[config.mk]
export PLATFORM = ihp-sg13g2
export DESIGN_NAME = fetch_queue_flat
export DESIGN_NICKNAME = d
export VERILOG_FILES = /design/src/rtl/fetch_queue_pkg.sv /design/src/rtl/fetch_queue_if.sv /design/src/rtl/fetch_fifo.sv /design/src/rtl/fetch_queue.sv /design/src/flat_wrapper.sv
export SDC_FILE = /design/constraint.sdc
export NUM_CORES = 1
export LEC_CHECK = 0
export BUFFER_PORTS_ARGS = -buffer_cell sg13g2_buf_1
export CAP_MARGIN = 30
export CORE_ASPECT_RATIO = 1.4
export CORE_MARGIN = 24
export CORE_UTILIZATION = 30
export CTS_BUF_LIST = sg13g2_buf_8
export DETAILED_ROUTE_END_ITERATION = 8
export PLACE_DENSITY_LB_ADDON = 0.12
export SYNTH_ARGS = -nofsm -noshare
export SYNTH_HDL_FRONTEND = slang
export SYNTH_SLANG_ARGS = --single-unit
[constraint.sdc]
create_clock -name clk -period 5.4 [get_ports clk]
set_input_delay 0.54 -clock clk [delete_from_list [all_inputs] [get_ports clk]]
set_output_delay 0.54 -clock clk [all_outputs]
set_load 0.02 [all_outputs]
[src/rtl/fetch_queue_pkg.sv]
// Shared constants for the prefetching fetch front end: default geometry,
// reset PC, the decode-bubble NOP encoding and the sequential PC step.
package fetch_queue_pkg;

   localparam int          FQ_DEPTH    = 4;
   localparam int          FQ_XLEN     = 32;
   localparam logic [31:0] FQ_RESET_PC = 32'h0000_0000;
   localparam logic [31:0] INS_NOP     = 32'h0000_0013;
   localparam int          PC_STEP     = 4;

   // Used at elaboration to reject FIFO depths that break pointer wrap-around.
   function automatic bit is_pow2(input int value);
      return (value > 0) && ((value & (value - 1)) == 0);
   endfunction

endpackage

[src/rtl/fetch_queue_if.sv]
// Bundle of the redirect, instruction-memory and decode handshakes around fetch_queue.
// The master modport is the fetch_queue side; slave is memory/decode/branch unit.
interface fetch_queue_if #(
   parameter int DEPTH = 4,
   parameter int XLEN  = 32
);

   logic                    redirect;
   logic [XLEN-1:0]         redirect_pc;
   logic                    imem_req_valid;
   logic                    imem_req_ready;
   logic [XLEN-1:0]         imem_req_addr;
   logic                    imem_rsp_valid;
   logic [XLEN-1:0]         imem_rsp_data;
   logic                    out_valid;
   logic                    out_ready;
   logic [XLEN-1:0]         out_pc;
   logic [XLEN-1:0]         out_ins;
   logic [$clog2(DEPTH):0]  count;

   modport master (
      input  redirect, redirect_pc, imem_req_ready, imem_rsp_valid, imem_rsp_data, out_ready,
      output imem_req_valid, imem_req_addr, out_valid, out_pc, out_ins, count
   );

   modport slave (
      output redirect, redirect_pc, imem_req_ready, imem_rsp_valid, imem_rsp_data, out_ready,
      input  imem_req_valid, imem_req_addr, out_valid, out_pc, out_ins, count
   );

endinterface

[src/rtl/fetch_fifo.sv]
// Synchronous FIFO with push/pop/clear and occupancy count; head is read straight
// from storage so it only shows entries written on an earlier edge.
module fetch_fifo #(
   parameter int DEPTH = 4,
   parameter int WIDTH = 64
) (
   input  logic                   clk,
   input  logic                   rst_n,
   input  logic                   i_clear,
   input  logic                   i_push,
   input  logic [WIDTH-1:0]       i_push_data,
   input  logic                   i_pop,
   output logic [WIDTH-1:0]       o_head,
   output logic [$clog2(DEPTH):0] o_count,
   output logic                   o_empty,
   output logic                   o_full
);

   localparam int              AW         = $clog2(DEPTH);
   localparam int              CW         = AW + 1;
   localparam logic [CW-1:0]   FULL_COUNT = CW'(DEPTH);

   logic [WIDTH-1:0] r_mem [DEPTH];
   logic [AW-1:0]    r_rd_ptr;
   logic [AW-1:0]    r_wr_ptr;
   logic [CW-1:0]    r_count;
   logic             w_push_ok;
   logic             w_pop_ok;

   assign o_empty   = (r_count == '0);
   assign o_full    = (r_count == FULL_COUNT);
   assign w_push_ok = i_push && !o_full;
   assign w_pop_ok  = i_pop && !o_empty;
   assign o_head    = r_mem[r_rd_ptr];
   assign o_count   = r_count;

   // Storage is zeroed on reset so the head reads as zero until the first write.
   always_ff @(posedge clk or negedge rst_n) begin
      if (!rst_n) begin
         r_rd_ptr <= '0;
         r_wr_ptr <= '0;
         r_count  <= '0;
         for (int i = 0; i < DEPTH; i++) begin
            r_mem[i] <= '0;
         end
      end else if (i_clear) begin
         r_rd_ptr <= '0;
         r_wr_ptr <= '0;
         r_count  <= '0;
      end else begin
         if (w_push_ok) begin
            r_mem[r_wr_ptr] <= i_push_data;
            r_wr_ptr        <= r_wr_ptr + AW'(1);
         end
         if (w_pop_ok) begin
            r_rd_ptr <= r_rd_ptr + AW'(1);
         end
         r_count <= r_count + CW'(w_push_ok) - CW'(w_pop_ok);
      end
   end

endmodule

[src/rtl/fetch_queue.sv]
// Prefetching fetch front end: issues sequential requests ahead of decode, buffers
// returned instructions with their PCs, and flushes everything on a redirect.
module fetch_queue
   import fetch_queue_pkg::*;
#(
   parameter int              DEPTH    = FQ_DEPTH,
   parameter int              XLEN     = FQ_XLEN,
   parameter logic [XLEN-1:0] RESET_PC = XLEN'(FQ_RESET_PC)
) (
   input logic           clk,
   input logic           rst_n,
   fetch_queue_if.master bus
);

   localparam int            CW           = $clog2(DEPTH) + 1;
   localparam logic [CW:0]   CREDIT_LIMIT = (CW + 1)'(DEPTH);

   if ((DEPTH < 2) || !is_pow2(DEPTH)) begin : g_bad_depth
      $error("fetch_queue: DEPTH must be a power of two and at least 2");
   end

   logic [XLEN-1:0]   r_fetch_pc;
   logic [CW-1:0]     r_inflight;
   logic [CW-1:0]     r_drop;

   logic [2*XLEN-1:0] w_head;
   logic [CW-1:0]     w_count;
   logic              w_empty;
   logic              w_full;
   logic [XLEN-1:0]   w_pend_pc;
   logic [CW-1:0]     w_pend_count;
   logic              w_pend_empty;
   logic              w_pend_full;
   logic [CW:0]       w_credit_used;
   logic              w_req_valid;
   logic              w_req_fire;
   logic              w_rsp;
   logic              w_drop_active;
   logic              w_rsp_keep;
   logic              w_pop;
   logic              w_unused_pc_lsbs;

   // Every accepted-but-undropped request reserves a slot, so an undropped response
   // always finds room; rst_n gates the request so nothing is offered while in reset.
   assign w_credit_used = {1'b0, w_count} + {1'b0, r_inflight} - {1'b0, r_drop};
   assign w_req_valid   = rst_n && !bus.redirect && (w_credit_used < CREDIT_LIMIT);
   assign w_req_fire    = w_req_valid && bus.imem_req_ready;
   assign w_rsp         = bus.imem_rsp_valid;
   assign w_drop_active = (r_drop != '0);
   assign w_rsp_keep    = w_rsp && !bus.redirect && !w_drop_active;
   assign w_pop         = !w_empty && bus.out_ready && !bus.redirect;

   assign w_unused_pc_lsbs = ^bus.redirect_pc[1:0];

   assign bus.imem_req_valid = w_req_valid;
   assign bus.imem_req_addr  = r_fetch_pc;
   assign bus.out_valid      = !w_empty;
   assign bus.out_pc         = w_head[2*XLEN-1:XLEN];
   assign bus.out_ins        = w_head[XLEN-1:0];
   assign bus.count          = w_count;

   // PCs of live requests wait here until their responses return in order; the
   // queue is cleared on redirect because stale responses are only counted, not paired.
   fetch_fifo #(
      .DEPTH (DEPTH),
      .WIDTH (XLEN)
   ) u_pend_pc (
      .clk         (clk),
      .rst_n       (rst_n),
      .i_clear     (bus.redirect),
      .i_push      (w_req_fire),
      .i_push_data (r_fetch_pc),
      .i_pop       (w_rsp_keep),
      .o_head      (w_pend_pc),
      .o_count     (w_pend_count),
      .o_empty     (w_pend_empty),
      .o_full      (w_pend_full)
   );

   fetch_fifo #(
      .DEPTH (DEPTH),
      .WIDTH (2 * XLEN)
   ) u_ins_fifo (
      .clk         (clk),
      .rst_n       (rst_n),
      .i_clear     (bus.redirect),
      .i_push      (w_rsp_keep),
      .i_push_data ({w_pend_pc, bus.imem_rsp_data}),
      .i_pop       (w_pop),
      .o_head      (w_head),
      .o_count     (w_count),
      .o_empty     (w_empty),
      .o_full      (w_full)
   );

   // A redirect turns every request still in flight (after this cycle's response)
   // into one to be discarded, and restarts fetch at the word-aligned target.
   always_ff @(posedge clk or negedge rst_n) begin
      if (!rst_n) begin
         r_fetch_pc <= RESET_PC;
         r_inflight <= '0;
         r_drop     <= '0;
      end else begin
         r_inflight <= r_inflight + CW'(w_req_fire) - CW'(w_rsp);
         if (bus.redirect) begin
            r_drop     <= r_inflight - CW'(w_rsp);
            r_fetch_pc <= {bus.redirect_pc[XLEN-1:2], 2'b00};
         end else begin
            if (w_rsp && w_drop_active) begin
               r_drop <= r_drop - CW'(1);
            end
            if (w_req_fire) begin
               r_fetch_pc <= r_fetch_pc + XLEN'(PC_STEP);
            end
         end
      end
   end

   a_rsp_has_request: assert property (@(posedge clk) disable iff (!rst_n)
      w_rsp |-> (r_inflight != '0));

   a_pend_tracks_live: assert property (@(posedge clk) disable iff (!rst_n)
      (w_pend_count == (r_inflight - r_drop)) && (w_pend_empty == (w_pend_count == '0))
      && !(w_pend_full && w_req_fire));

   a_no_push_when_full: assert property (@(posedge clk) disable iff (!rst_n)
      !(w_rsp_keep && w_full));

endmodule

[src/flat_wrapper.sv]
// flat-port wrapper written by rule: the top's interface ports become plain ports
module fetch_queue_flat import fetch_queue_pkg::*;
#(
   parameter int              DEPTH    = FQ_DEPTH,
   parameter int              XLEN     = FQ_XLEN,
   parameter logic [XLEN-1:0] RESET_PC = XLEN'(FQ_RESET_PC)
)
  (clk, rst_n, bus_redirect, bus_redirect_pc, bus_imem_req_ready, bus_imem_rsp_valid, bus_imem_rsp_data, bus_out_ready, bus_imem_req_valid, bus_imem_req_addr, bus_out_valid, bus_out_pc, bus_out_ins, bus_count);
  fetch_queue_if #(.DEPTH(DEPTH), .XLEN(XLEN)) bus_i ();
  input logic clk;
  input logic rst_n;
  input wire logic [$bits(bus_i.redirect)-1:0] bus_redirect;
  input wire logic [$bits(bus_i.redirect_pc)-1:0] bus_redirect_pc;
  input wire logic [$bits(bus_i.imem_req_ready)-1:0] bus_imem_req_ready;
  input wire logic [$bits(bus_i.imem_rsp_valid)-1:0] bus_imem_rsp_valid;
  input wire logic [$bits(bus_i.imem_rsp_data)-1:0] bus_imem_rsp_data;
  input wire logic [$bits(bus_i.out_ready)-1:0] bus_out_ready;
  output wire logic [$bits(bus_i.imem_req_valid)-1:0] bus_imem_req_valid;
  output wire logic [$bits(bus_i.imem_req_addr)-1:0] bus_imem_req_addr;
  output wire logic [$bits(bus_i.out_valid)-1:0] bus_out_valid;
  output wire logic [$bits(bus_i.out_pc)-1:0] bus_out_pc;
  output wire logic [$bits(bus_i.out_ins)-1:0] bus_out_ins;
  output wire logic [$bits(bus_i.count)-1:0] bus_count;
  assign bus_i.redirect = bus_redirect;
  assign bus_i.redirect_pc = bus_redirect_pc;
  assign bus_i.imem_req_ready = bus_imem_req_ready;
  assign bus_i.imem_rsp_valid = bus_imem_rsp_valid;
  assign bus_i.imem_rsp_data = bus_imem_rsp_data;
  assign bus_i.out_ready = bus_out_ready;
  assign bus_imem_req_valid = bus_i.imem_req_valid;
  assign bus_imem_req_addr = bus_i.imem_req_addr;
  assign bus_out_valid = bus_i.out_valid;
  assign bus_out_pc = bus_i.out_pc;
  assign bus_out_ins = bus_i.out_ins;
  assign bus_count = bus_i.count;
  fetch_queue #(.DEPTH(DEPTH), .XLEN(XLEN), .RESET_PC(RESET_PC)) u_core (.clk(clk), .rst_n(rst_n), .bus(bus_i));
endmodule
Yosys cells after proc, flatten, opt, wreduce, memory -nomap -nowiden
Index checks and enable logic that the tools add are counted.
Cells by class
  bitwise gates (word level): 5
  reductions and logical operators: 31
  muxes and demuxes: 26
  add/sub/neg operators: 15
  equality and inequality tests: 2
  magnitude comparators: 7
Operators with widths (count)
  $bwmux 256: 1
  $mux 64: 3
  $mux 32: 5
  $bmux 64 s2: 1
  $bwmux 128: 1
  $demux 64 s2: 1
  $bmux 32 s2: 1
  $demux 32 s2: 1
  $add 32x3->32 const B: 1
  $mux 2: 8
  $logic_and 1x1->1: 14
  $ge 3x3->1 const B: 4
  $mux 3: 4
  $not 2->3: 4
  $reduce_bool 2->1: 6
  $sub 3x1->3: 4
  $add 3x1->3: 3
  $add 2x1->2 const B: 4
  $eq 3x3->1 const B: 2
  $logic_not 1->1: 6
  $logic_not 3->1: 2
  $lt 3x1->1 const B: 2
  $add 3x3->4: 1
  $lt 4x3->1 const B: 1
  other kinds (5): 6
Storage, ports and cells
  register bits: 436
  word-level logic and storage cells: 103
  bits of input ports: 70
  output and inout bits: 101

Logic depth before layout (Yosys ltp)
Gate-level depths: netlist of the first run.
  word-level depth: 9
  depth in mapped cells: 13
  gate-level depth less buffers: 8

By module
A second synthesis of the first run with hierarchy kept.
Second synthesis, totals
  cells, all modules: 1354
  area, all modules: 37309.4 µm²
Modules (own cells, without submodules)
  fetch_fifo at u_core.u_ins_fifo: area an instance 21734.7 µm², cells each 678, instances 1
  fetch_fifo at u_core.u_pend_pc: area an instance 11047.8 µm², cells each 366, instances 1
  fetch_queue: area an instance 4526.9 µm², cells each 310, instances 1

Least setup slack after synthesis of the first run
OpenSTA, ideal clock, no wires.
  path kind: flip-flop to output port
  start: reg u_core.u_ins_fifo.r_count[1] (netlist: u_core.u_ins_fifo.o_count[1])
  end: out bus_imem_req_valid
  slack: 3.519 ns
  buffers on the path: 3
  data arrival time: 1.341 ns
  stages on the path, launching flop included: 10
  cell sequence: dfrbpq_1 buf_8 xnor2_1 xor2_1 a21o_1 a221oi_1 nor4_1 buf_4 buf_2 nor3_1
On the way
  cells in the longest elaborated chain, start to end: 4
RTL lines
  start, declared: RTL line fetch_fifo.sv:26  | logic [CW-1:0] r_count;
  start signal, assigned: RTL line fetch_fifo.sv:58  | r_count <= r_count + CW'(w_push_ok) - CW'(w_pop_ok);
  $add 3x3->4: RTL line fetch_queue.sv:45  | assign w_credit_used = {1'b0, w_count} + {1'b0, r_inflight} - {1'b0, r_drop};
  $sub 4x3->4: RTL line fetch_queue.sv:45
  $lt 4x3->1: RTL line fetch_queue.sv:46  | assign w_req_valid = rst_n && !bus.redirect && (w_credit_used < CREDIT_LIMIT);
  $logic_and 1x1->1: RTL line fetch_queue.sv:46
  end, declared: RTL line flat_wrapper.sv:18  | output wire logic [$bits(bus_i.imem_req_valid)-1:0] bus_imem_req_valid;
No other way between the ends.

Final worst setup path of the first run
  start: reg u_core.u_ins_fifo.r_rd_ptr[0]
  end: out bus_out_ins[1]
On the way
  cells in the longest elaborated chain, start to end: 4
RTL lines
  start, declared: RTL line fetch_fifo.sv:24  | logic [AW-1:0] r_rd_ptr;
  start signal, assigned: RTL line fetch_fifo.sv:56  | r_rd_ptr <= r_rd_ptr + AW'(1);
  $not 2->3 (not written as such): RTL line fetch_fifo.sv:34  | assign o_head = r_mem[r_rd_ptr];
  $bmux 64 s2: RTL line fetch_fifo.sv:34
  $mux 64 (not written as such) (2 in series): RTL line fetch_fifo.sv:34
  end, declared: RTL line flat_wrapper.sv:22  | output wire logic [$bits(bus_i.out_ins)-1:0] bus_out_ins;
No other way between the ends. The select of a mux whose other input is x is not followed.

==> qor.yml, run 1 <==
critPathMaxFanout: 8
tightest_slew_ns: 0.630
start_util_pct: 30.4
hp-class: "flop to flop"
r2r-start: "u_core.u_ins_fifo.o_count[1]$_DFF_PN0_"
critPathCaptureType: "primary output"
cts_buffer_depth: 3
fanout_violations: 0
routedWlPerCell_um: 42.5
comb_power_share_pct: 22.3
clk_pin_slew_worst_paths_ns: 0.03
drt-initial-drc-count: 371
routed_wl_um: 68600
synth_common_cells: "dfrbpq_1 (418), mux2_1 (379), mux4_1 (92)"
crit_path_start: "u_core.u_ins_fifo.r_rd_ptr[0]$_DFFE_PN0P_"
crit_required_ns: 4.86
period_share_pct: 50.9
wl_metal4_um: 291
drive_gt1_share_pct: 4.77
seqPwrFrac_pct: 59.2
switching_power_mw: 2.03
num_antenna_cells: 0
cts.htree.levels: 3
worstPathArrival_ns: 2.21
grt_max_degree: 9
leakagePower_nw: 5110
rsz0062_at_grt: "false"
fmaxAchievable_mhz: 364
row_count: 106
crit_path_start_kind: "flop"
synth_area_um2: 35300
ys_ff_latch: 418
synth.most_common_cell: "dfrbpq_1"
cell_internal_pwr_mw: 7.07
antenna_found_initial: 0
grt_pass1_vias: 12900
relSlewSlack_pct: 74.9
sw_frac_of_total_pct: 22.3
cts_sinks: 418
die_y_um: 454
synth_top_cell_by_area: "dfrbpq_1"
yosysTopAreaCellShare_pct: 58.0
cts_tree: "done"
ys_top_cells_by_area: "dfrbpq_1 (58%), mux2_1 (19%), mux4_1 (9.9%), buf_1 (1.7%), xnor2_1 (1.1%)"
syn_inst: 1342
syn2layout_area_growth_pct: 7.42
p_per_area_nw_per_um2: 240
metal3_length_um: 33400
clkLatencyLatePin_ns: 0.34
setup-violations-final: 0
dr_total_vias: 11300
hold_violations: 0
yosysSeqAreaShare_pct: 58.0
cts_root_buf: "buf_8"
fin_crit_ns: 2.75
numPortBuffers: 164
gp_congestion: 0.498
io-pin-count: 171
status: "completed"
dp_slack_ns: 2.23
crit_type: "flop to primary output"
die-width_um: 338
track_usage_pct: 5.83
nNetsFinal: 1681
setup_ws_ns: 2.65
cts_made_buffers: 62
viasPerCell: 6.99
cts-resized-gates: 0
hpwlAfterDp_um: 50900
synthFlopType: "dfrbpq_1"
ys_warn_count: 1
drt_first_pass_iters: 4
irDropWorstVdd_mv: 1.56
core_region_area_um2: 116000
tap_cells: 0
cts_setup_buffers: 0
ys_types: 36
cts_hold_buf: 0
maxCapViolations: 0
grt_overflow: 0
die_area_um2: 153000
drc_errors: 0
maxSlewViolCount: 0
syn_avg_cell_area_um2: 26.3
grt_pass1_wl_um: 102000
p_clk_share_pct: 18.5
setup_tns_ns: 0
drt.antenna.violating_nets: 0
skew_ns: 0.0143
wl_metal2_um: 34900
min_from: "u_core.u_pend_pc.r_mem[77]$_DFFE_PN0P_"
cells in the final DEF, fill, tap and decap left out, types with 5 or more instances in the layout:
master and instances:
and2_1 7, nor2_1 25, nor4_1 15, buf_1 345, nand4_1 12, nand3b_1 5
xnor2_1 27, nand2b_1 9, buf_8 65, nand2_1 45, mux2_1 379, a22oi_1 11
mux4_1 92, nor3_1 17, o21ai_1 35, or2_1 5, nand3_1 16, inv_1 28
xor2_1 9, dfrbpq_1 418, a21oi_1 9, or3_1 9
routing by layer:
layer / global-route usage, % / vias to the layer above / part of all wire (%)
Metal5: 0 / - / 0
Metal4: 0 / 0 / 0.42
Metal3: 10.1 / 72 / 49
Metal2: 13.4 / 5385 / 51
Metal1: - / 5818 / -
power by group through the flow:
stage / registers (mW) / clock network [mW] / logic (mW)
after CTS: 5.40 / 1.72 / 2.10
after detailed placement: 5.44 / 0 / 2.09
after global routing: 5.45 / 1.84 / 2.24
final: 5.39 / 1.69 / 2.03
after floorplan: 5.33 / 0 / 1.59
after global placement: 5.43 / 0 / 2.08
layout make-up:
type | instances | area (um2)
Tie cell | 4 | 29.0
Fill cell | 7232 | 78200
Clock inverter | 2 | 16.3
Inverter | 27 | 147
Clock buffer | 65 | 1530
Timing Repair Buffer | 347 | 2520
Multi-Input combinational cell | 751 | 13200
Sequential cell | 418 | 20500
cell families (layout without fill, tap and decap cells):
logic type,Yosys count,after routing,synth area share [%]
muxes,471,471,29.4
DFF,418,418,58.0
and+or+nand+nor,183,183,4.82
buffers and inverters,172,441,4.59
AOI/OAI and AO/OA,61,61,1.70
xor gates and xnor gates,36,36,1.48
other,1,4,0.0206
registers in the layout, indices dropped and copies added (netlist names):
register and flops:
u_core.r_inflight 3, u_core.u_ins_fifo.r_mem 248, u_core.u_pend_pc.o_count 3, u_core.u_pend_pc.r_mem 120, u_core.u_pend_pc.r_rd_ptr 2, u_core.bus.imem_req_addr 30, u_core.u_ins_fifo.r_wr_ptr 2, u_core.u_ins_fifo.r_rd_ptr 2
u_core.r_drop 3, u_core.u_ins_fifo.o_count 3, u_core.u_pend_pc.r_wr_ptr 2
through the flow:
| step | hold WS (ns) | area (um2) | total power, mW | std cells | util [%] |
|---|---|---|---|---|---|
| final | 0.316 | 37900 | 9.10 | 1614 | 32.7 |
| after global placement | 0.308 | 36400 | 7.51 | 1547 | 31.3 |
| after detailed placement | 0.309 | 36400 | 7.53 | 1547 | 31.3 |
| after global routing | 0.302 | 37900 | 9.52 | 1614 | 32.7 |
| after floorplan | 0.298 | 35300 | 6.92 | 1345 | - |
| after CTS | 0.309 | 37900 | 9.22 | 1614 | 32.7 |
critical path, stage by stage (launching register included):
cell	delay, ns
dfrbpq_1	0.31
buf_1	0.25
buf_1	0.40
buf_1	0.44
mux4_1	0.35
buf_1	0.13
path summary, 6_finish.rpt:
kind | endpoint | slack (ns) | cells past startpoint
setup / recovery | bus_out_ins[1] | 2.65 | 5
hold / removal | u_core.u_pend_pc.r_mem[77]$_DFFE_PN0P_ | 0.32 | 1
setup reg to reg | u_core.u_pend_pc.r_mem[20]$_DFFE_PN0P_ | 2.67 | 12
hold reg to reg | u_core.u_pend_pc.r_mem[77]$_DFFE_PN0P_ | 0.32 | 1
max in group asynchronous | u_core.u_pend_pc.r_mem[21]$_DFFE_PN0P_ | 3.26 | 8
min in group asynchronous | u_core.u_ins_fifo.r_mem[38]$_DFFE_PN0P_ | 0.65 | 1
Note: power is estimated with default switching activity, not from simulation.
==> run 2: changes to the inputs <==
--- a/config.mk
+++ b/config.mk
@@ -5,6 +5,7 @@
 export SDC_FILE = /design/constraint.sdc
 export NUM_CORES = 1
 export LEC_CHECK = 0
+export ABC_AREA = 1
 export BUFFER_PORTS_ARGS = -buffer_cell sg13g2_buf_1
 export CAP_MARGIN = 30
 export CORE_ASPECT_RATIO = 1.4
==> constraint.sdc (replaced) <==
create_clock -name clk -period 2.8 [get_ports clk]
set_input_delay 0.28 -clock clk [delete_from_list [all_inputs] [get_ports clk]]
set_output_delay 0.28 -clock clk [all_outputs]
set_load 0.02 [all_outputs]
==> run 2 against run 1 <==
Non-clock buffer count up 121. Sequential power increased by 89%. First-iteration DRC count increased by 57%. Global-route usage up 0.74 points. Via count up 34%. Clock skew fell by 0.0015 ns. Critical endpoint is now u_core.bus.imem_req_addr[28]$_DFFE_PN0P_. Largest cell class unchanged. Largest power group unchanged. Highest routed layer unchanged.
==> qor.yml, run 2 <==
clk_pin_slew_worst_paths_ns: 0.04
die_y_um: 453
leakagePower_nw: 4970
grt_pass1_wl_um: 117000
row_count: 106
final_common_cell: "buf_1"
cts_root_buf: "buf_8"
hpwlAfterDp_um: 59300
nNetsFinal: 2440
drc_errors: 0
drt.antenna.violating_nets: 0
syn_inst: 2036
antenna_found_initial: 0
regMostFlops: "u_core.u_ins_fifo.r_mem"
setup_tns_ns: 0
synth_top_cell_by_area: "dfrbpq_1"
placedCellCount: 2304
worstPathArrival_ns: 2.71
synth_area_um2: 35200
ys_ff_latch: 418
path_common_cell: "nor3_2"
die-width_um: 337
metal3_usage_pct: 10.7
yosysTopAreaCellShare_pct: 58.2
grt_busiest_layer: "Metal2"
cts-resized-gates: 0
grtUsagemetal2_pct: 16.0
cell_internal_pwr_mw: 12.7
fmaxAchievable_mhz: 398
maxCapViolations: 0
start_util_pct: 30.4
tightest_slew_ns: 0.589
track_usage_pct: 6.57
skew_ns: 0.0127
setup-violations-final: 0
rsz0062_at_grt: "false"
switching_power_mw: 4.36
drt_first_pass_iters: 5
viasPerCell: 6.36
holdWs_ns: 0.137
routedWlPerCell_um: 32.6
path_buf_inv: 1
clkLatencyLatePin_ns: 0.33
cts_tree: "done"
critPathMaxFanout: 5
cp_top_family: "simple AND/OR/NAND/NOR gates"
synthFlopType: "dfrbpq_1"
instances_no_fill: 2374
cts_made_buffers: 62
comb_power_share_pct: 20.9
crit_required_ns: 3.00
cts_setup_buffers: 0
cts_sinks: 418
grt_pass1_vias: 16100
hp-class: "primary input to flop"
yosysSeqAreaShare_pct: 58.2
wl_metal4_um: 887
fin_crit_ns: 2.51
num_antenna_cells: 0
ys_types: 28
drive_gt1_share_pct: 4.47
fanout_violations: 0
seqPwrFrac_pct: 59.9
crit_path_start_kind: "flop"
metal3_length_um: 35200
core_region_area_um2: 116000
io-pin-count: 171
synth_common_cells: "dfrbpq_1 (418), nand2_1 (395), a21oi_1 (293)"
ys_warn_count: 1
gp_congestion: 0.494
syn_avg_cell_area_um2: 17.3
cp_slowest_stage_delay_ns: 0.23
sw_frac_of_total_pct: 25.6
metal4_usage_pct: 0.0388
numPortBuffers: 164
path_cells: "nand3_1 > nor3_2 > nand4_1 > buf_2 > nor3_2 > nand4_1 > nor3_2 > nand4_1 > nor3_2 > nand4_1 > nor3_2 > nand2_2 > xnor2_1 > o21ai_1"
die_area_um2: 153000
maxSlewViolCount: 0
grt_max_degree: 9
routed_wl_um: 77500
cts_buffer_depth: 3
crit_type: "flop to flop"
p_per_area_nw_per_um2: 440
status: "completed"
synth.most_common_cell: "dfrbpq_1"
hold_violations: 0
cts.htree.levels: 3
cts_hold_buf: 0
slowest_stage: "dfrbpq_1"
setup_ws_ns: 0.290
final_cell_mix: "buf_1 (445), dfrbpq_1 (418), nand2_1 (395)"
critPathCaptureType: "flop"
final_util_pct: 33.4
irDropWorstVdd_mv: 9.89
tap_cells: 0
dr_total_vias: 15100
p_clk_share_pct: 19.2
syn2layout_area_growth_pct: 9.96
period_share_pct: 89.6
ys_top_cells_by_area: "dfrbpq_1 (58%), nand2_1 (8.2%), a21oi_1 (7.6%), mux2_1 (6.2%), o21ai_1 (4.9%)"
fillers: 7566
dp_slack_ns: 0.207
relSlewSlack_pct: 76.5
grt_overflow: 0
largest_reg_flops: 248
drt-initial-drc-count: 581
wl_metal2_um: 41400
[run 2: cell count changes in the layout (fill, tap and decap cells not counted), moves of 92 or more]
cell	change
o21ai_1	+155
nor2_1	+103
mux4_1	-92
nand2_1	+350
mux2_1	-259
buf_1	+100
a21oi_1	+284
a22oi_1	+107
[run 2: power groups by stage]
stage                     clock network [mW]  logic [mW]  registers [mW]
after detailed placement                   0        3.70            10.3
after CTS                               3.36        3.71            10.2
after floorplan                            0        2.34            10.2
after global placement                     0        3.68            10.3
final                                   3.28        3.56            10.2
after global routing                    3.59        4.08            10.3
[run 2: worst reg2reg max path, stage delays in order (launching register included)]
cell and delay [ns]:
dfrbpq_1 0.23, nand3_1 0.16, nor3_2 0.19, nand4_1 0.15
buf_2 0.12, nor3_2 0.13, nand4_1 0.18, nor3_2 0.17
nand4_1 0.18, nor3_2 0.18, nand4_1 0.19, nor3_2 0.18
nand2_2 0.11, xnor2_1 0.12, o21ai_1 0.08
[run 2: per-stage QoR]
stage / area, um2 / power [mW]
2_1_floorplan: 35200 / 12.5
3_3_place_gp: 37100 / 13.9
3_5_place_dp: 37100 / 14.0
4_1_cts: 38700 / 17.3
5_1_grt: 38700 / 18.0
6_report: 38700 / 17.0
[run 2: per-layer routing]
metal | part of all wire, % | vias to the layer above
Metal1 | - | 7895
Metal2 | 53 | 7081
Metal3 | 45 | 115
Metal4 | 1.1 | 0
Metal5 | 0 | -
[run 2: cells by family (layout without fill, tap and decap cells)]
logic type | after synthesis | in the layout | share of synthesized area [%]
other | 1 | 4 | 0.0206
buffers and inverters | 288 | 623 | 5.83
flip-flops | 418 | 418 | 58.2
AND/OR/NAND/NOR | 578 | 578 | 12.4
XOR/XNOR | 28 | 28 | 1.16
AO/OA/AOI/OAI | 603 | 603 | 16.2
multiplexers | 120 | 120 | 6.19
[run 2: final timing paths]
check	from	endpoint	slack [ns]	depth (start not counted)
worst min register to register	u_core.u_pend_pc.r_mem[23]$_DFFE_PN0P_	u_core.u_pend_pc.r_mem[23]$_DFFE_PN0P_	0.29	2
worst min-delay path	bus_redirect_pc[14]	u_core.bus.imem_req_addr[14]$_DFFE_PN0P_	0.14	3
worst max-delay path	u_core.bus.imem_req_addr[2]$_DFFE_PN0P_	u_core.bus.imem_req_addr[28]$_DFFE_PN0P_	0.29	14
max in group asynchronous	rst_n	u_core.u_ins_fifo.r_mem[167]$_DFFE_PN0P_	0.95	7
min in group asynchronous	rst_n	u_core.r_inflight[1]$_DFF_PN0_	0.32	1
worst max register to register	u_core.bus.imem_req_addr[2]$_DFFE_PN0P_	u_core.bus.imem_req_addr[28]$_DFFE_PN0P_	0.29	14
[run 2: layout make-up]
type	count	area, um2	area share, %
flip-flops and latches	418	20500	52.9
clock inverters	2	12.7	0.0328
multi-input cells	1329	12600	32.7
inverters	87	488	1.26
tie cells	4	29.0	0.0751
clock buffers	66	1560	4.03
repair buffers	468	3470	8.98
==> run 3: changes to the inputs <==
--- a/config.mk
+++ b/config.mk
@@ -16,4 +16,5 @@
 export PLACE_DENSITY_LB_ADDON = 0.12
 export SYNTH_ARGS = -nofsm -noshare
 export SYNTH_HDL_FRONTEND = slang
+export SYNTH_HIERARCHICAL = 1
 export SYNTH_SLANG_ARGS = --single-unit
==> run 3 against run 2 <==
Core utilization decreased by 0.37 points. Cell count is 13% higher. Final area grew 4.9%. Global-route usage increased by 0.11 points. Critical path type unchanged. Largest cell class unchanged.
==> qor.yml, run 3 <==
sw_frac_of_total_pct: 22.1
critPathCaptureType: "flop"
drt.antenna.violating_nets: 0
largest_reg_flops: 256
ys_warn_count: 6
tightest_slew_ns: 0.688
grt_overflow: 0
postPlaceCellArea_um2: 39000
die_area_um2: 161000
clkLatencyLatePin_ns: 0.34
reg2regPathDepth: 15
hold_violations: 0
cell_internal_pwr_mw: 12.0
cp_top_family: "simple AND/OR/NAND/NOR gates"
path_common_cell: "nor3_2"
hold_depth: 3
wl_metal4_um: 871
start_util_pct: 30.4
fillers: 8198
path_buf_inv: 1
die_y_um: 466
instances_no_fill: 2674
slowest_stage: "dfrbpq_1"
cts_made_buffers: 64
gp_congestion: 0.509
cts_root_buf: "buf_8"
placedCellCount: 2603
cts_buffer_depth: 3
status: "completed"
drt-initial-drc-count: 571
hp-class: "primary input to flop"
p_clk_share_pct: 21.5
seqPwrFrac_pct: 64.2
regMostFlops: "u_core/u_ins_fifo/r_mem"
leakagePower_nw: 5270
viasPerCell: 6.35
fanout_violations: 0
row_count: 109
fin_crit_ns: 2.63
min_to: "u_core/bus.imem_req_addr[13]$_DFFE_PN0P_"
die-width_um: 346
relSlewSlack_pct: 72.6
tap_cells: 0
grt_pass1_vias: 17900
irDropWorstVdd_mv: 15.4
routed_wl_um: 83500
dr_total_vias: 17000
grt_max_degree: 9
crit_type: "flop to flop"
final_common_cell: "nand2_1"
num_antenna_cells: 0
crit_path_start_kind: "flop"
reg2reg_to: "u_core/bus.imem_req_addr[31]$_DFFE_PN0P_"
synth_area_um2: 37400
syn2layout_area_growth_pct: 8.60
metal3_length_um: 38800
cts_tree: "done"
drive_gt1_share_pct: 4.86
io-pin-count: 171
final_area_um2: 40600
track_usage_pct: 6.67
drc_errors: 0
maxSlewViolCount: 0
p_per_area_nw_per_um2: 379
comb_power_share_pct: 14.4
maxCapViolations: 0
final_cell_mix: "nand2_1 (634), buf_1 (476), dfrbpq_1 (434)"
syn_avg_cell_area_um2: 16.5
crit_required_ns: 3.01
final_util_pct: 33.0
numPortBuffers: 166
cts_hold_buf: 0
setup_tns_ns: 0
cts_sinks: 434
r2r-start: "u_core/bus.imem_req_addr[4]$_DFFE_PN0P_"
core_region_area_um2: 123000
antenna_found_initial: 0
hpwlAfterDp_um: 63700
wl_metal2_um: 43900
syn_inst: 2262
clk_pin_slew_worst_paths_ns: 0.03
switching_power_mw: 3.41
grt_pass1_wl_um: 127000
cp_slowest_stage_delay_ns: 0.23
ff2ff_setup_slack_ns: 0.17
worstPathArrival_ns: 2.84
skew_ns: 0.0124
period_share_pct: 93.8
fmaxAchievable_mhz: 381
cts.htree.levels: 3
nNetsFinal: 2744
critPathMaxFanout: 5
drt_first_pass_iters: 4
routedWlPerCell_um: 31.2
path_cells: "nand3_1 > nor3_2 > nand4_1 > nor3_2 > nand4_1 > nor3_2 > nand4_1 > nor3_2 > nand4_1 > nor3_2 > buf_2 > nand3_1 > nand2b_2 > nand3_1 > nand2_1"
setup-violations-final: 0
min_from: "bus_redirect_pc[13]"
## run 3: routing by layer
metal | track usage, % | vias up | part of all wire, %
Metal1 | - | 8751 | -
Metal2 | 16.1 | 8075 | 53
Metal3 | 11.0 | 143 | 46
Metal4 | 0.0497 | 0 | 1.0
Metal5 | 0 | - | 0
## run 3: how the worst max path moves through the flow
stage | startpoint | end | slack, ns | depth (start not counted)
2_1_floorplan | u_core/bus.imem_req_addr[2]$_DFFE_PN0P_ | u_core/bus.imem_req_addr[31]$_DFFE_PN0P_ | 0.35 | 14
3_3_place_gp | u_core/bus.imem_req_addr[4]$_DFFE_PN0P_ | u_core/bus.imem_req_addr[31]$_DFFE_PN0P_ | 0.07 | 14
3_5_place_dp | u_core/bus.imem_req_addr[4]$_DFFE_PN0P_ | u_core/bus.imem_req_addr[31]$_DFFE_PN0P_ | 0.07 | 14
4_1_cts | u_core/bus.imem_req_addr[4]$_DFFE_PN0P_ | u_core/bus.imem_req_addr[31]$_DFFE_PN0P_ | 0.04 | 14
5_1_grt | u_core/bus.imem_req_addr[4]$_DFFE_PN0P_ | u_core/bus.imem_req_addr[29]$_DFFE_PN0P_ | -0.02 | 15
6_report | u_core/bus.imem_req_addr[4]$_DFFE_PN0P_ | u_core/bus.imem_req_addr[31]$_DFFE_PN0P_ | 0.17 | 15
## run 3: area by class of cell
type	instances	area [um2]	share of cell area, %
Clock buffer	65	1530	3.78
Clock inverter	1	18.1	0.0447
Inverter	139	762	1.88
Multi-Input combinational cell	1522	13100	32.4
Sequential cell	434	21300	52.4
Tie cell	4	29.0	0.0716
Timing Repair Buffer	509	3840	9.46
## run 3: repair_timing
action                     4_1_cts  5_1_grt
setup buffers                    0        5
resized for setup                0        1
setup endpoints to repair        0       11
## run 3: power groups by stage
stage	clock (mW)	sequential, mW	combinational (mW)
4_1_cts	3.38	9.88	2.29
6_report	3.30	9.88	2.21
3_3_place_gp	0	9.96	2.26
3_5_place_dp	0	9.97	2.28
5_1_grt	3.61	9.95	2.55
2_1_floorplan	0	9.92	1.39
## run 3: metrics by stage
| stage | worst slack, ns | power [mW] | hold WS (ns) |
|---|---|---|---|
| floorplan | 0.348 | 11.3 | 0.267 |
| global placement | 0.0710 | 12.2 | 0.277 |
| detailed placement | 0.0665 | 12.3 | 0.281 |
| CTS | 0.0442 | 15.5 | 0.0751 |
| global route | -0.0238 | 16.1 | 0.0712 |
| finish | 0.173 | 15.4 | 0.137 |
## run 3: worst min-delay path: stages
cell and delay (ns):
buf_1 0.05, nand2_1 0.04, nand3_1 0.07
